$ cat src/rtl/morse_char_sequencer.sv
// Morse keying sequencer: times key marks/spaces against a unit tick, builds the
// symbol vector for an external recognizer and hands characters out via valid/ready.
//
// state     | meaning
// ----------+--------------------------------------------------------------
// IDLE      | no character in progress, waiting for a key press
// MARK      | key held, counting ticks to classify dit/dah
// GAP       | key released, waiting for a character gap
// EMIT      | character latched, waiting for downstream acceptance
// WGAP      | between characters, waiting for a word gap
// EMIT_WORD | space latched, waiting for downstream acceptance
module morse_char_sequencer #(
    parameter int MORSE_LEN_W    = 3,
    parameter int MAX_MORSE_LEN  = 5,
    parameter int CHAR_W         = 8,
    parameter int CNT_W          = 8,
    parameter int DAH_UNITS      = 3,
    parameter int CHAR_GAP_UNITS = 3,
    parameter int WORD_GAP_UNITS = 7
) (
    input  logic                     clk,
    input  logic                     rst_n,
    input  logic                     key,
    input  logic                     tick,
    output logic [MORSE_LEN_W-1:0]   rec_len,
    output logic [MAX_MORSE_LEN-1:0] rec_dits_dahs,
    input  logic [CHAR_W-1:0]        rec_char,
    output logic [CHAR_W-1:0]        out_char,
    output logic                     out_valid,
    input  logic                     out_ready,
    output logic                     err_overflow,
    output logic                     err_overrun
);

    typedef enum logic [2:0] {
        IDLE, MARK, GAP, EMIT, WGAP, EMIT_WORD
    } state_t;

    state_t                   state_q, state_d;
    logic [CNT_W-1:0]         cnt_q, cnt_d;
    logic                     ovf_q, ovf_d;
    logic [MORSE_LEN_W-1:0]   len_q, len_d;
    logic [MAX_MORSE_LEN-1:0] vec_q, vec_d;
    logic [CHAR_W-1:0]        out_char_q, out_char_d;
    logic                     out_valid_q, out_valid_d;
    logic                     err_overflow_q, err_overflow_d;
    logic                     err_overrun_q, err_overrun_d;
    logic                     key_q, key_d;

    always_ff @(posedge clk or negedge rst_n) begin
        if (!rst_n) begin
            state_q        <= IDLE;
            cnt_q          <= '0;
            ovf_q          <= 1'b0;
            len_q          <= '0;
            vec_q          <= '0;
            out_char_q     <= '0;
            out_valid_q    <= 1'b0;
            err_overflow_q <= 1'b0;
            err_overrun_q  <= 1'b0;
            key_q          <= 1'b0;
        end else begin
            state_q        <= state_d;
            cnt_q          <= cnt_d;
            ovf_q          <= ovf_d;
            len_q          <= len_d;
            vec_q          <= vec_d;
            out_char_q     <= out_char_d;
            out_valid_q    <= out_valid_d;
            err_overflow_q <= err_overflow_d;
            err_overrun_q  <= err_overrun_d;
            key_q          <= key_d;
        end
    end

    always_comb begin
        state_d        = state_q;
        cnt_d          = cnt_q;
        ovf_d          = ovf_q;
        len_d          = len_q;
        vec_d          = vec_q;
        out_char_d     = out_char_q;
        out_valid_d    = out_valid_q;
        err_overflow_d = 1'b0;
        err_overrun_d  = 1'b0;
        key_d          = key;

        if (tick && (cnt_q != {CNT_W{1'b1}}))
            cnt_d = cnt_q + CNT_W'(1);

        case (state_q)
            IDLE: begin
                len_d = '0;
                vec_d = '0;
                if (key) begin
                    state_d = MARK;
                    cnt_d   = '0;
                end
            end
            MARK: begin
                if (!key) begin
                    if (len_q == MORSE_LEN_W'(MAX_MORSE_LEN)) begin
                        ovf_d = 1'b1;
                    end else begin
                        vec_d = {vec_q[MAX_MORSE_LEN-2:0], (cnt_q >= CNT_W'(DAH_UNITS))};
                        len_d = len_q + MORSE_LEN_W'(1);
                    end
                    state_d = GAP;
                    cnt_d   = '0;
                end
            end
            GAP: begin
                // A press on the threshold cycle continues the character.
                if (key) begin
                    state_d = MARK;
                    cnt_d   = '0;
                end else if (cnt_q == CNT_W'(CHAR_GAP_UNITS)) begin
                    if (ovf_q) begin
                        err_overflow_d = 1'b1;
                        ovf_d          = 1'b0;
                        len_d          = '0;
                        vec_d          = '0;
                        state_d        = WGAP;
                    end else begin
                        out_char_d  = rec_char;
                        out_valid_d = 1'b1;
                        state_d     = EMIT;
                    end
                end
            end
            EMIT, EMIT_WORD: begin
                len_d = '0;
                vec_d = '0;
                if (key && !key_q)
                    err_overrun_d = 1'b1;
                if (out_valid_q && out_ready) begin
                    out_valid_d = 1'b0;
                    state_d     = (state_q == EMIT) ? WGAP : IDLE;
                end
            end
            WGAP: begin
                len_d = '0;
                vec_d = '0;
                if (key) begin
                    state_d = MARK;
                    cnt_d   = '0;
                end else if (cnt_q >= CNT_W'(WORD_GAP_UNITS)) begin
                    // len is zero here, so the recognizer presents a space.
                    out_char_d  = rec_char;
                    out_valid_d = 1'b1;
                    state_d     = EMIT_WORD;
                end
            end
            default: state_d = IDLE;
        endcase
    end

    assign rec_len       = len_q;
    assign rec_dits_dahs = vec_q;
    assign out_char      = out_char_q;
    assign out_valid     = out_valid_q;
    assign err_overflow  = err_overflow_q;
    assign err_overrun   = err_overrun_q;

endmodule
$ cat config.mk
export PLATFORM = asap7
export DESIGN_NAME = morse_char_sequencer
export DESIGN_NICKNAME = d
export VERILOG_FILES = /design/src/rtl/morse_char_sequencer.sv
export SDC_FILE = /design/constraint.sdc
export NUM_CORES = 1
export LEC_CHECK = 0
export BUFFER_PORTS_ARGS = -buffer_cell BUFx4_ASAP7_75t_R
export CORE_MARGIN = 1.5
export CORE_UTILIZATION = 35
export CORNER = BC
export DETAILED_ROUTE_END_ITERATION = 16
export HOLD_SLACK_MARGIN = 2.0
export MAX_ROUTING_LAYER = M5
export PLACE_DENSITY = 0.54
export SYNTH_ARGS = -nofsm -noshare
export SYNTH_HDL_FRONTEND = slang
export SYNTH_SLANG_ARGS = --single-unit
$ cat constraint.sdc
# times in ps, capacitances in fF
create_clock -name clk -period 240 [get_ports clk]
set_input_delay 24 -clock clk [delete_from_list [all_inputs] [get_ports clk]]
set_output_delay 24 -clock clk [all_outputs]
set_load 3 [all_outputs]
## Word-level counts from Yosys, hierarchy flattened

Index checks and enable logic that the tools add are counted.

| word-level totals | value |
|---|---|
| flip-flop bits (word level) | 32 |
| latch bits | 0 |
| memory bits (writable) | 0 |
| memory bits (read-only) | 0 |
| output and inout bits | 19 |
| word-level logic and storage cells | 102 |
| memories | 0 |

| operators by class | value |
|---|---|
| $add $sub $neg | 2 |
| multiply operators | 0 |
| divide/modulo/power cells | 0 |
| order comparisons | 2 |
| equality and inequality tests | 21 |
| shift operators | 0 |
| mux-type cells | 50 |
| bitwise operators | 0 |
| reduce and logical (&&, ||, !) cells | 17 |

Operator list:

| cell | count |
|---|---|
| 8-bit 2-to-1 mux | 8 |
| 3-bit 2-to-1 mux | 14 |
| 8-bit one-hot mux with 2 select lines | 2 |
| 5-bit 2-to-1 mux | 5 |
| 2-bit inequality test (second input constant) | 11 |
| 1-bit 2-to-1 mux | 16 |
| 3-bit one-hot mux with 5 select lines | 1 |
| 5-bit one-hot mux with 3 select lines | 1 |
| 6-bit AND reduction | 2 |
| 5-bit AND reduction | 2 |
| 3-bit == test (second input constant) | 3 |
| 3-bit one-hot mux with 3 select lines | 1 |
| 8-bit by 1-bit adder with 8-bit output (second input constant) | 1 |
| 8-bit by 2-bit == test with 1-bit output (second input constant) | 1 |
| 8-bit by 2-bit >= comparator with 1-bit output (second input constant) | 1 |
| 8-bit by 3-bit >= comparator with 1-bit output (second input constant) | 1 |
| 8-bit inequality test (second input constant) | 1 |
| 7-bit AND reduction | 1 |
| 3-bit by 2-bit == test with 1-bit output (second input constant) | 2 |
| 3-bit inequality test (second input constant) | 2 |
| 3-bit nonzero test | 2 |
| 2-bit nonzero test | 2 |
| 4-bit OR reduction | 1 |
| 3-bit by 1-bit adder with 3-bit output (second input constant) | 1 |
| other kinds (8) | 10 |

## Logic depth before layout (Yosys ltp)

Gate-level depths: netlist of the first run.

| depth | value |
|---|---|
| depth in word-level cells | 5 |
| mapped depth | 7 |
| depth with buffers taken out | 5 |

## Least setup slack after synthesis of the first run

Ideal clock, no wire load.

| timing path | value |
|---|---|
| path type | flip-flop to flip-flop |
| start point | register cnt_q[5] |
| end point | register out_char_q[0] (netlist: out_char[0]) |
| arrival | 192.3 ps |
| path slack | 33.0 ps |
| stages on the path, launching flop included | 6 |
| clock period less this slack | 207.0 ps |
| cells stage by stage | DFFASRHQNx1 > AND5x2 > AND4x2 > OR2x2 > AND5x2 > OA21x2 |

| on the way | value |
|---|---|
| word-level cells in the longest chain between the ends | 3 |

Ends and longest elaborated chain:

| element | line | text |
|---|---|---|
| start: declaration | 40 | `logic [CNT_W-1:0] cnt_q, cnt_d;` |
| start signal: assignment | 64 | `cnt_q <= cnt_d;` |
| 8-bit by 3-bit >= comparator with 1-bit output / 8-bit by 2-bit == test with 1-bit output (equally long branches) | 147, 117 |  |
| 2-bit inequality test (no source line) | - |  |
| 6-bit AND reduction (no source line) * | - |  |
| end signal: assignment | 68 | `out_char_q <= out_char_d;` |
| end: declaration | 44 | `logic [CHAR_W-1:0] out_char_q, out_char_d;` |

Mark *: on every way between the ends. The rest lies on a longest branch, timed or not.
A chain may end at the register's enable or synchronous reset.

## Final worst setup path of the first run

| timing path | value |
|---|---|
| start point | register cnt_q[5] |
| end point | register out_char_q[2] (netlist: out_char[2]) |

The elaborated chain is that of the path after synthesis.

==> metrics.log, run 1 <==
INFO  metric min_path_type = in -> async
INFO  metric cts_tree = built
INFO  metric worstPathRequired = 264 ps
INFO  metric finalCriticalPeriod = 219.5 ps
INFO  metric grt_usage = 6.354%
INFO  metric timing.critical_path.fanout_max = 8
INFO  metric clock_latency = 37 ps
INFO  metric die_width = 12.10 um
INFO  metric h-tree-depth = 2
INFO  metric placement.setup.worst_slack = 24.63 ps
INFO  metric die_h = 12.10 um
INFO  metric combinational_family_with_the_most_area_after_synthesis = simple AND/OR/NAND/NOR gates
INFO  metric synth_simple_gate_area_share = 26.11%
INFO  metric floorplan.initialDensity = 35.86%
INFO  metric netlist_area = 28.99 um2
INFO  metric final-setup-viol-count = 0
INFO  metric clock-root-buffer = BUFx2_ASAP7_75t_R
INFO  metric layout.cells.most_common_list = 32 x DFFASRHQNx1_ASAP7_75t_R, 32 x TIEHIx1_ASAP7_75t_R, 31 x BUFx4_ASAP7_75t_R, 27 x INVx1_ASAP7_75t_R, 13 x OA21x2_ASAP7_75t_R
INFO  metric slowest_stage = DFFASRHQNx1_ASAP7_75t_R
INFO  metric grt_overflow_total = 0
INFO  metric power_per_cell_area = 35,790 mW/mm2
INFO  metric antenna_cells = 0
INFO  metric finalHoldWorstSlack = 5.930 ps
INFO  metric outcome = finished, final reports clean
INFO  metric timing.setup.tns = 0 ps
INFO  metric yosysWarnings = 1
INFO  metric boundaryPins = 32
INFO  metric post_drt_via_cell_ratio = 6.396
INFO  metric die_area = 146.4 um2
INFO  metric period_share = 91.48%
INFO  metric crit_start = cnt_q[5]$_DFF_PN0_
INFO  metric synth.avg_cell_area = 0.1479 um2
INFO  metric ys_dominant_reg_cell = DFFASRHQNx1_ASAP7_75t_R
INFO  metric ys_seq_elements = 32
INFO  metric core_area = 80.83 um2
INFO  metric route.m4.wl = 35 um
INFO  metric postCtsResizedCells = 0
INFO  metric setup.worst_path.end_class = flip-flop
INFO  metric r2r_setup_slack = 20 ps
INFO  metric firstDrtPassIters = 2
INFO  metric fin_util = 44.30%
INFO  metric post-place-cells = 321
INFO  metric switching_power = 0.5449 mW
INFO  metric critical-path-top-cell-by-count = AND5x2_ASAP7_75t_R
INFO  metric final_number_of_max_transition_violations = 0
INFO  metric maxUsedRoutingLayer = M5
INFO  metric row_count = 33
INFO  metric internal_power = 0.7368 mW
INFO  metric cts_sinks = 32
INFO  metric fraction_of_power_spent_switching_nets = 42.52%
INFO  metric grt_first_pass_wirelength = 948 um
INFO  metric io_buffer_count = 31
INFO  metric skew = 3.243 ps
INFO  metric wirelength_m2 = 244 um
INFO  metric timing.final.hold_violations = 0
INFO  metric cp.arrival = 244 ps
INFO  metric post_synth_xor_area_fraction = 2.213%
INFO  metric area_growth_syn_to_layout = 23.54%
INFO  metric vdd_drop_max = 5.466 mV
INFO  metric instances_no_fill = 331
INFO  metric gpl.final_weighted_congestion = 0.5752
INFO  metric first_global_vias = 1,965
INFO  metric timing.critical_path.from_type = flip-flop
INFO  metric power_frac_clock = 9.8%
INFO  metric route.antenna.remaining_nets = 0
INFO  metric clock_pin_slew_of_the_registers_on_the_worst_case_setup_and_hold_paths = 23 ps
INFO  metric vias = 2,117
INFO  metric final.setup.worst_slack = 20.46 ps
INFO  metric synth.lib_cells_used.distinct = 37
INFO  metric max_buffers_root_to_sink = 2
INFO  metric fraction_of_the_mapped_netlist_area_in_compound_gates = 21.23%
INFO  metric reg2reg_from = cnt_q[5]$_DFF_PN0_
INFO  metric part_of_the_total_power_dissipated_in_sequential_elements = 26.2%
INFO  metric cts_inserted_buffers = 5
INFO  metric drcViolationCount = 0
INFO  metric lkg_pwr = 17.22 nW
INFO  metric worst_pin_slew = 64.27 ps
INFO  metric layout.filler_cells = 421
INFO  metric critical_path.top_delay_family = simple AND/OR/NAND/NOR gates
INFO  metric timing.max_cap.violations = 0
INFO  metric drt-total-wl = 582 um
INFO  metric synth_sequential_area_ratio = 41.85%
INFO  metric max-slew-margin-rel = 79.92%
INFO  metric synthCells = 196
INFO  metric dp_hpwl = 434.2 um
INFO  metric cts_hold_buffers = 2
INFO  metric max_freq = 4555 MHz
INFO  metric worstPathBufferInverterCount = 0
INFO  metric pin_count_of_the_biggest_net_entering_global_routing = 33
INFO  metric routed_wire_length_per_instance = 1.758 um
INFO  metric timing.setup.critical_path_class = reg -> reg
INFO  metric design.final.nets = 277
INFO  metric critical_path.cell_chain = AND5x2 > AND4x2 > OR2x2 > AND5x2 > OA21x2
INFO  metric critical-path-max-stage-delay = 60 ps
INFO  metric drtIter0Drc = 50
INFO  metric grt_setup_unrepaired = no
INFO  metric postCtsSetupBuffers = 0
INFO  metric synth-adder-area-share = 0%
INFO  metric route.m3.wl = 272 um
INFO  metric drive_above_1_share = 37.36%
INFO  metric synth-async-reset-ratio = 100.0%
INFO  metric comb_power_share = 64.0%
[synth_stat cells, drive strengths merged (2+ instances only)]
| master | count | area share (%) |
|---|---|---|
| AND4 | 3 | 1.1 |
| OA21 | 13 | 4.6 |
| OA211 | 10 | 4.0 |
| OR2 | 4 | 1.2 |
| XOR2 | 2 | 1.1 |
| OR5 | 10 | 4.0 |
| NOR2 | 5 | 1.5 |
| AOI221 | 2 | 1.4 |
| DFFASRHQN | 32 | 42 |
| AO211 | 2 | 1.6 |
| AOI21 | 8 | 3.2 |
| AND3 | 9 | 2.7 |
| OR3 | 9 | 3.0 |
| AND5 | 7 | 4.6 |
| AO21 | 3 | 0.91 |
| NAND2 | 11 | 3.5 |
| INV | 29 | 4.5 |
| AND2 | 6 | 1.8 |
| BUF | 11 | 4.0 |
| NAND3 | 2 | 1.1 |
| NOR3 | 2 | 1.1 |
| OAI21 | 8 | 3.2 |
| XNOR2 | 2 | 1.1 |
[layer usage]
metal | GRT usage, % | vias up
M6 | - | 0
M4 | 1.640 | 30
M1 | - | 805
M5 | 1.883 | 0
M7 | - | -
M3 | 8.908 | 110
M2 | 11.52 | 1172
[final cells by class]
cell class	instances	area, um2	share of cell area (%)
tie	32	1.400	3.909
clock buffer	8	0.6853	1.914
timing repair buffer	41	4.010	11.20
sequential	32	12.13	33.88
inverter	29	1.298	3.624
multi-input combinational	123	14.36	40.11
tap	66	1.925	5.375
[per-stage QoR]
step                power [mW]  instance area, um2
floorplan                1.018               30.34
global placement         1.164               34.98
detailed placement       1.163               34.98
CTS                      1.287               35.81
global route             1.332               35.81
finish                   1.282               35.81
[path summary, 6_finish.rpt]
path | endpoint | cells after the start
worst max-delay path | out_char[2]$_DFFE_PN0P_ | 5
worst min-delay path | out_valid$_DFFE_PN0P_ | 2
worst max register to register | out_char[2]$_DFFE_PN0P_ | 5
worst min register to register | out_valid$_DFFE_PN0P_ | 1
max in group asynchronous | err_overflow$_DFF_PN0_ | 2
min in group clk | key_q$_DFF_PN0_ | 2
[power by group through the flow]
| stage | Combinational [mW] | Sequential, mW | Clock (mW) |
|---|---|---|---|
| 2_1_floorplan | 0.690 | 0.328 | 0 |
| 3_3_place_gp | 0.821 | 0.343 | 0 |
| 3_5_place_dp | 0.820 | 0.343 | 0 |
| 4_1_cts | 0.822 | 0.337 | 0.127 |
| 5_1_grt | 0.856 | 0.341 | 0.135 |
| 6_report | 0.820 | 0.336 | 0.126 |
[state kept, by name (all words and copies together), names as in the netlist]
| name | count |
|---|---|
| rec_len | 3 |
| err_overrun | 1 |
| ovf_q | 1 |
| rec_dits_dahs | 5 |
| key_q | 1 |
| cnt_q | 8 |
| out_valid | 1 |
| state_q | 3 |
| out_char | 8 |
| err_overflow | 1 |
[cells by family after synthesis]
logic type | Yosys count
flops | 32
xor+xnor | 4
compound gates | 50
buf+inv | 40
simple gates | 69
other cells | 1
No activity file was read; power rests on OpenSTA's default activity.
==> inputs of run 2 (changes only) <==
- ABC_AREA: default -> 1
==> run 2 against run 1 <==
  * Hold slack better by 0.54 ps
  * Critical path depth is 3 higher
  * Die area is 6.3% higher
==> metrics.log, run 2 <==
INFO  metric switching_power = 0.5747 mW (+5.5%)
INFO  metric power_per_cell_area = 29,030 mW/mm2 (-19%)
INFO  metric clock-root-buffer = BUFx2_ASAP7_75t_R
INFO  metric outcome = finished, final reports clean
INFO  metric fraction_of_power_spent_switching_nets = 50.41% (+7.9 points)
INFO  metric drtIter0Drc = 24 (-52%)
INFO  metric cts_sinks = 32 (unchanged)
INFO  metric max_freq = 4681 MHz (+2.8%)
INFO  metric row_count = 34 (+3.0%)
INFO  metric synth_most_common_cell = INVx1_ASAP7_75t_R
INFO  metric drt-total-wl = 538 um (-7.6%)
INFO  metric synthCells = 238 (+21%)
INFO  metric timing.max_cap.violations = 0 (unchanged)
INFO  metric postCtsSetupBuffers = 0 (unchanged)
INFO  metric skew = 3.221 ps (-0.02254 ps)
INFO  metric max_buffers_root_to_sink = 2 (unchanged)
INFO  metric comb_power_share = 64.0% (about the same)
INFO  metric worstPathRequired = 271 ps (+7 ps)
INFO  metric timing.setup.tns = 0 ps (unchanged)
INFO  metric worst_pin_slew = 74.04 ps (+9.772 ps)
INFO  metric clock_latency = 37 ps (about the same)
INFO  metric grt_first_pass_wirelength = 938 um (-1.1%)
INFO  metric internal_power = 0.5654 mW (-23%)
INFO  metric pin_count_of_the_biggest_net_entering_global_routing = 33 (unchanged)
INFO  metric layout.cells.most_common = INVx1_ASAP7_75t_R
INFO  metric grt_usage = 6.015% (-0.34 points)
INFO  metric r2r_setup_slack = 26 ps (+6 ps)
INFO  metric setup.worst_path.end_class = flip-flop
INFO  metric firstDrtPassIters = 2 (unchanged)
INFO  metric lkg_pwr = 19.73 nW (+15%)
INFO  metric cts_inserted_buffers = 5 (unchanged)
INFO  metric grt_overflow_total = 0 (unchanged)
INFO  metric routed_wire_length_per_instance = 1.383 um (-21%)
INFO  metric yosysWarnings = 1 (unchanged)
INFO  metric period_share = 89.01% (-2.5 points)
INFO  metric dp_hpwl = 429.6 um (-1.1%)
INFO  metric synth_largest_type_area_fraction = 38.61% (-3.2 points)
INFO  metric max-slew-margin-rel = 76.86% (-3.1 points)
INFO  metric cts_hold_buffers = 10 (+8)
INFO  metric placement.setup.worst_slack = 29.67 ps (+5.038 ps)
INFO  metric synth.area.top_cells = DFFASRHQNx1_ASAP7_75t_R 39%, OAI21x1_ASAP7_75t_R 12%, NAND2x1_ASAP7_75t_R 9.2%, NOR2x1_ASAP7_75t_R 6.7%, INVx1_ASAP7_75t_R 6.0%
INFO  metric route.antenna.remaining_nets = 0 (unchanged)
INFO  metric boundaryPins = 32 (unchanged)
INFO  metric final-setup-viol-count = 0 (unchanged)
INFO  metric die_width = 12.47 um (+3.1%)
INFO  metric ys_dominant_reg_cell = DFFASRHQNx1_ASAP7_75t_R
INFO  metric synth_commonest_cells = 43 x INVx1_ASAP7_75t_R, 33 x NAND2x1_ASAP7_75t_R, 32 x DFFASRHQNx1_ASAP7_75t_R, 32 x OAI21x1_ASAP7_75t_R, 24 x NOR2x1_ASAP7_75t_R
INFO  metric synth_top_area_cell = DFFASRHQNx1_ASAP7_75t_R
INFO  metric netlist_area = 31.42 um2 (+8.4%)
INFO  metric drcViolationCount = 0 (unchanged)
INFO  metric fin_util = 45.28% (+0.98 points)
INFO  metric h-tree-depth = 2 (unchanged)
INFO  metric layout.cells.most_common_list = 43 x INVx1_ASAP7_75t_R, 33 x NAND2x1_ASAP7_75t_R, 32 x OAI21x1_ASAP7_75t_R, 32 x DFFASRHQNx1_ASAP7_75t_R, 32 x TIEHIx1_ASAP7_75t_R
INFO  metric first_global_vias = 2,070 (+5.3%)
INFO  metric antenna_cells = 0 (unchanged)
INFO  metric die_area = 155.6 um2 (+6.3%)
INFO  metric core_area = 86.75 um2 (+7.3%)
INFO  metric vdd_drop_max = 5.061 mV (-7.4%)
INFO  metric vias = 2,095 (-1.0%)
INFO  metric critical-path-max-stage-delay = 69 ps (+8 ps)
INFO  metric power_frac_clock = 10.9% (+1.1 points)
INFO  metric min_path_type = in -> async
INFO  metric postCtsResizedCells = 0 (unchanged)
INFO  metric finalCriticalPeriod = 213.6 ps (-5.928 ps)
INFO  metric synth.avg_cell_area = 0.1320 um2 (-11%)
INFO  metric final.setup.worst_slack = 26.39 ps (+5.928 ps)
INFO  metric drive_above_1_share = 28.66% (-8.7 points)
INFO  metric grt_setup_unrepaired = no
INFO  metric io_buffer_count = 31 (unchanged)
INFO  metric area_growth_syn_to_layout = 25.01%
INFO  metric gpl.final_weighted_congestion = 0.5601 (-2.6%)
INFO  metric timing.critical_path.from_type = flip-flop
INFO  metric critical_path.cell_chain = NAND2x2 > NOR2x2 > NAND2x1 > OAI21x1 > NOR2x2 > NAND2x2 > NAND2x1 > OAI21x1
INFO  metric cp.arrival = 245 ps (about the same)
INFO  metric clock_pin_slew_of_the_registers_on_the_worst_case_setup_and_hold_paths = 23 ps (about the same)
INFO  metric layout.filler_cells = 483 (+15%)
INFO  metric floorplan.initialDensity = 36.22% (+0.36 points)
INFO  metric timing.final.hold_violations = 0 (unchanged)
INFO  metric synth_sequential_area_ratio = 38.61% (-3.2 points)
INFO  metric post_drt_via_cell_ratio = 5.386 (-16%)
INFO  metric synth-async-reset-ratio = 100.0% (unchanged)
INFO  metric die_h = 12.47 um (+3.1%)
INFO  metric timing.critical_path.fanout_max = 17 (+9)
INFO  metric final_number_of_max_transition_violations = 0 (unchanged)
INFO  metric part_of_the_total_power_dissipated_in_sequential_elements = 25.1% (-1.1 points)
INFO  metric synth.lib_cells_used.distinct = 28 (-24%)
INFO  metric ys_seq_elements = 32 (unchanged)
INFO  metric finalHoldWorstSlack = 6.467 ps (+0.5373 ps)
INFO  metric cts_tree = built
INFO  metric timing.setup.critical_path_class = reg -> reg
INFO  metric design.final.nets = 333 (+20%)
INFO  metric slowest_stage = DFFASRHQNx1_ASAP7_75t_R
[run 2: cell count changes after synthesis, moves of 6 or more]
cell and change:
OAI21x1_ASAP7_75t_R +24, NAND2x1_ASAP7_75t_R +23, NOR2x1_ASAP7_75t_R +19, INVx1_ASAP7_75t_R +16
OA21x2_ASAP7_75t_R -11, OA211x2_ASAP7_75t_R -10, OR5x1_ASAP7_75t_R -10, NOR2x2_ASAP7_75t_R +9
AND3x1_ASAP7_75t_R -8, AO21x1_ASAP7_75t_R +8, NAND2x2_ASAP7_75t_R +7, OR3x1_ASAP7_75t_R -6
[run 2: worst paths after layout]
check / from / cells past startpoint / to
worst max-delay path: state_q[0]$_DFFE_PN0P_ / 8 / out_char[3]$_DFFE_PN0P_
worst min-delay path: rst_n / 2 / state_q[1]$_DFFE_PN0P_
worst max register to register: state_q[0]$_DFFE_PN0P_ / 8 / out_char[3]$_DFFE_PN0P_
worst min register to register: key_q$_DFF_PN0_ / 1 / err_overrun$_DFF_PN0_
max in group asynchronous: rst_n / 2 / rec_dits_dahs[0]$_DFFE_PN0P_
min in group clk: key / 2 / key_q$_DFF_PN0_
[run 2: cells by family (layout without fill, tap and decap cells)]
group,Yosys count,after routing,share of synthesized area [%]
xor+xnor,2,2,1.021
simple gates,92,92,30.49
flops,32,32,38.61
buf+inv,55,107,9.838
compound gates,56,56,19.91
other cells,1,32,0.1392
[run 2: layer usage]
metal | vias up | wire [um] | share of wire, % | track usage (%)
M4 | 28 | 31 | 5.8 | 1.720
M1 | 860 | - | - | -
M2 | 1142 | 225 | 42 | 10.27
M6 | 0 | 0 | 0 | -
M3 | 65 | 254 | 47 | 9.105
M5 | 0 | 26 | 4.8 | 1.448
M7 | - | 0 | 0 | -
[run 2: layout make-up]
type                       count  area, um2  area share [%]
multi-input combinational    150      16.15           41.13
sequential                    32      12.13           30.88
timing repair buffer          48      4.505           11.47
inverter                      51      2.420           6.162
tap                           68      1.983           5.048
tie                           32      1.400           3.563
clock buffer                   8     0.6853           1.745
[run 2: critical path, delay by kind of cell (launching register included)]
kind            cells  cell delay [ps]
flops               1               69
simple gates        6              111
compound gates      2               25
[run 2: stage by stage]
stage                     total power, mW  cell area (um2)  std cells
after floorplan                    0.9088            32.78        269
after global placement              1.025            37.86        371
after detailed placement            1.025            37.86        371
after CTS                           1.153            39.28        389
after global routing                1.193            39.28        389
final                               1.140            39.28        389
[run 2: power groups by stage]
stage	sequential (mW)	clock, mW	combinational, mW
2_1_floorplan	0.282	0	0.627
3_3_place_gp	0.292	0	0.733
3_5_place_dp	0.292	0	0.733
4_1_cts	0.287	0.128	0.738
5_1_grt	0.290	0.134	0.769
6_report	0.286	0.125	0.730
==> inputs of run 3 (changes only) <==
- HOLD_SLACK_MARGIN: 2.0 -> 15.0
==> run 3 against run 2 <==
  * Sequential cell count unchanged
  * Fmax fell by 1.3%
  * Via count is 2.0% higher
  * Worst setup slack got worse by 2.7 ps
  * Global-route usage grew 0.10 points
  * Wire length increased by 2.0%
  * Sequential power about the same
  * Total power up 0.44%
  * Final cell count increased by 2.6%
  * Non-clock buffer count up 10
==> metrics.log, run 3 (synthesis results as in run 2) <==
INFO  metric outcome = finished, final reports clean
INFO  metric timing.critical_path.fanout_max = 17 (unchanged)
INFO  metric grt_usage = 6.116% (+0.10 points)
INFO  metric pin_count_of_the_biggest_net_entering_global_routing = 33 (unchanged)
INFO  metric cts_sinks = 32 (unchanged)
INFO  metric lkg_pwr = 20.17 nW (+2.2%)
INFO  metric postCtsResizedCells = 0 (unchanged)
INFO  metric max-slew-margin-rel = 67.47% (-9.4 points)
INFO  metric die_width = 12.47 um (unchanged)
INFO  metric max_freq = 4622 MHz (-1.3%)
INFO  metric core_area = 86.75 um2 (unchanged)
INFO  metric min_path_type = in -> reg
INFO  metric groute.layer.m4.usage = 1.720% (unchanged)
INFO  metric design.final.nets = 343 (+3.0%)
INFO  metric critical_path.cell_chain = NAND2x2 > NOR2x2 > NAND2x1 > OAI21x1 > NOR2x2 > NAND2x2 > NAND2x1 > OAI21x1
INFO  metric cts_inserted_buffers = 5 (unchanged)
INFO  metric critical_path.top_delay_family = simple AND/OR/NAND/NOR gates
INFO  metric timing.critical_path.from_type = flip-flop
INFO  metric final_number_of_max_transition_violations = 0 (unchanged)
INFO  metric timing.setup.tns = 0 ps (unchanged)
INFO  metric first_global_vias = 2,130 (+2.9%)
INFO  metric power_per_cell_area = 28,620 mW/mm2 (-1.4%)
INFO  metric h-tree-depth = 2 (unchanged)
INFO  metric cts_hold_buffers = 20 (+10)
INFO  metric grt_setup_unrepaired = no
INFO  metric clock_latency = 37 ps (about the same)
INFO  metric fraction_of_power_spent_switching_nets = 50.38% (about the same)
INFO  metric finalHoldWorstSlack = 16.65 ps (+10.18 ps)
INFO  metric layout.cells.most_common_list = 43 x INVx1_ASAP7_75t_R, 33 x NAND2x1_ASAP7_75t_R, 32 x OAI21x1_ASAP7_75t_R, 32 x DFFASRHQNx1_ASAP7_75t_R, 32 x TIEHIx1_ASAP7_75t_R
INFO  metric die_area = 155.6 um2 (unchanged)
INFO  metric grt_first_pass_wirelength = 956 um (+1.9%)
INFO  metric area_growth_syn_to_layout = 27.33%
INFO  metric layout.cells.most_common = INVx1_ASAP7_75t_R
INFO  metric slowest_stage = DFFASRHQNx1_ASAP7_75t_R
INFO  metric io_buffer_count = 31 (unchanged)
INFO  metric timing.max_cap.violations = 0 (unchanged)
INFO  metric seqCellArea = 12.13 um2 (unchanged)
INFO  metric part_of_the_total_power_dissipated_in_sequential_elements = 25.0% (about the same)
INFO  metric antenna_cells = 0 (unchanged)
INFO  metric worstPathRequired = 272 ps (about the same)
INFO  metric postCtsSetupBuffers = 0 (unchanged)
INFO  metric cts_tree = built
INFO  metric period_share = 90.14% (+1.1 points)
INFO  metric gpl.final_weighted_congestion = 0.5601 (unchanged)
INFO  metric floorplan.initialDensity = 36.22% (unchanged)
INFO  metric firstDrtPassIters = 2 (unchanged)
INFO  metric dp_hpwl = 429.6 um (unchanged)
INFO  metric vdd_drop_max = 5.075 mV (+0.28%)
INFO  metric routed_wire_length_per_instance = 1.376 um (-0.51%)
INFO  metric global_route.peak_usage_layer = M2
INFO  metric comb_power_share = 64.1% (about the same)
INFO  metric final-setup-viol-count = 0 (unchanged)
INFO  metric power_frac_clock = 10.9% (about the same)
INFO  metric drcViolationCount = 0 (unchanged)
INFO  metric setup.worst_path.end_class = flip-flop
INFO  metric multi_input_area = 16.15 um2 (unchanged)
INFO  metric clock-root-buffer = BUFx2_ASAP7_75t_R
INFO  metric worst_pin_slew = 104.1 ps (+30.05 ps)
INFO  metric timing.setup.critical_path_class = reg -> reg
INFO  metric post_drt_via_cell_ratio = 5.353 (-0.60%)
INFO  metric vias = 2,136 (+2.0%)
INFO  metric cp.arrival = 248 ps (+3 ps)
INFO  metric drtIter0Drc = 28 (+17%)
INFO  metric drt-total-wl = 549 um (+2.0%)
INFO  metric critical-path-max-stage-delay = 69 ps (about the same)
INFO  metric grt_overflow_total = 0 (unchanged)
INFO  metric switching_power = 0.5769 mW (+0.38%)
INFO  metric grt_util_m2 = 10.31% (+0.047 points)
INFO  metric clock_pin_slew_of_the_registers_on_the_worst_case_setup_and_hold_paths = 23 ps (about the same)
INFO  metric drive_above_1_share = 30.82% (+2.2 points)
INFO  metric timing.final.hold_violations = 0 (unchanged)
INFO  metric grt_use_m3 = 9.443% (+0.34 points)
INFO  metric layout.filler_cells = 487 (+0.83%)
INFO  metric boundaryPins = 32 (unchanged)
INFO  metric skew = 3.248 ps (+0.02743 ps)
INFO  metric route.antenna.remaining_nets = 0 (unchanged)
INFO  metric row_count = 34 (unchanged)
INFO  metric max_buffers_root_to_sink = 2 (unchanged)
INFO  metric worstPathBufferInverterCount = 0 (unchanged)
INFO  metric die_h = 12.47 um (unchanged)
INFO  metric finalCriticalPeriod = 216.3 ps (+2.721 ps)
INFO  metric internal_power = 0.5682 mW (+0.49%)
## run 3: cell types whose count changed in the layout (fill, tap and decap cells not counted), sizes merged
cell / change
BUF: +10
## run 3: worst reg2reg max path: stages (launching register included)
cell and delay, ps:
DFFASRHQNx1_ASAP7_75t_R 69, NAND2x2_ASAP7_75t_R 27, NOR2x2_ASAP7_75t_R 15, NAND2x1_ASAP7_75t_R 13, OAI21x1_ASAP7_75t_R 15, NOR2x2_ASAP7_75t_R 12
NAND2x2_ASAP7_75t_R 26, NAND2x1_ASAP7_75t_R 24, OAI21x1_ASAP7_75t_R 11
## run 3: final timing paths
path	start	to	slack, ps	cells after the start
setup reg to reg	state_q[0]$_DFFE_PN0P_	out_char[3]$_DFFE_PN0P_	24	8
max in group asynchronous	rst_n	rec_dits_dahs[0]$_DFFE_PN0P_	189	3
hold reg to reg	key_q$_DFF_PN0_	err_overrun$_DFF_PN0_	40	1
min in group asynchronous	rst_n	state_q[1]$_DFFE_PN0P_	30	3
hold / removal	tick	cnt_q[0]$_DFF_PN0_	17	4
setup / recovery	state_q[0]$_DFFE_PN0P_	out_char[3]$_DFFE_PN0P_	24	8
## run 3: layout make-up
type	instances	share of cell area, %
Clock buffer	8	1.713
Inverter	51	6.050
Multi-Input combinational cell	150	40.38
Sequential cell	32	30.32
Tap cell	68	4.956
Tie cell	32	3.499
Timing Repair Buffer	58	13.08
## run 3: power by group through the flow
stage | clock [mW] | sequential [mW] | combinational [mW]
floorplan | 0 | 0.282 | 0.627
global route | 0.134 | 0.290 | 0.773
detailed placement | 0 | 0.292 | 0.733
finish | 0.125 | 0.286 | 0.734
global placement | 0 | 0.292 | 0.733
CTS | 0.128 | 0.287 | 0.742
## run 3: stage by stage
stage,setup slack [ps],util [%],power [mW],cell area [um2],std cells
floorplan,35.26,-,0.9088,32.78,269
global placement,30.87,43.65,1.025,37.86,371
detailed placement,29.67,43.65,1.025,37.86,371
CTS,25.98,46.12,1.157,40.01,399
global route,12.50,46.12,1.197,40.01,399
finish,23.67,46.12,1.145,40.01,399
## run 3: per-layer routing
layer  share of wire (%)  wire, um  vias to the layer above
M7                     0         0                        -
M6                     0         0                        0
M5                   4.6        25                        0
M4                   5.8        32                       27
M3                    48       264                       63
M2                    42       228                     1166
M1                     -         -                      880
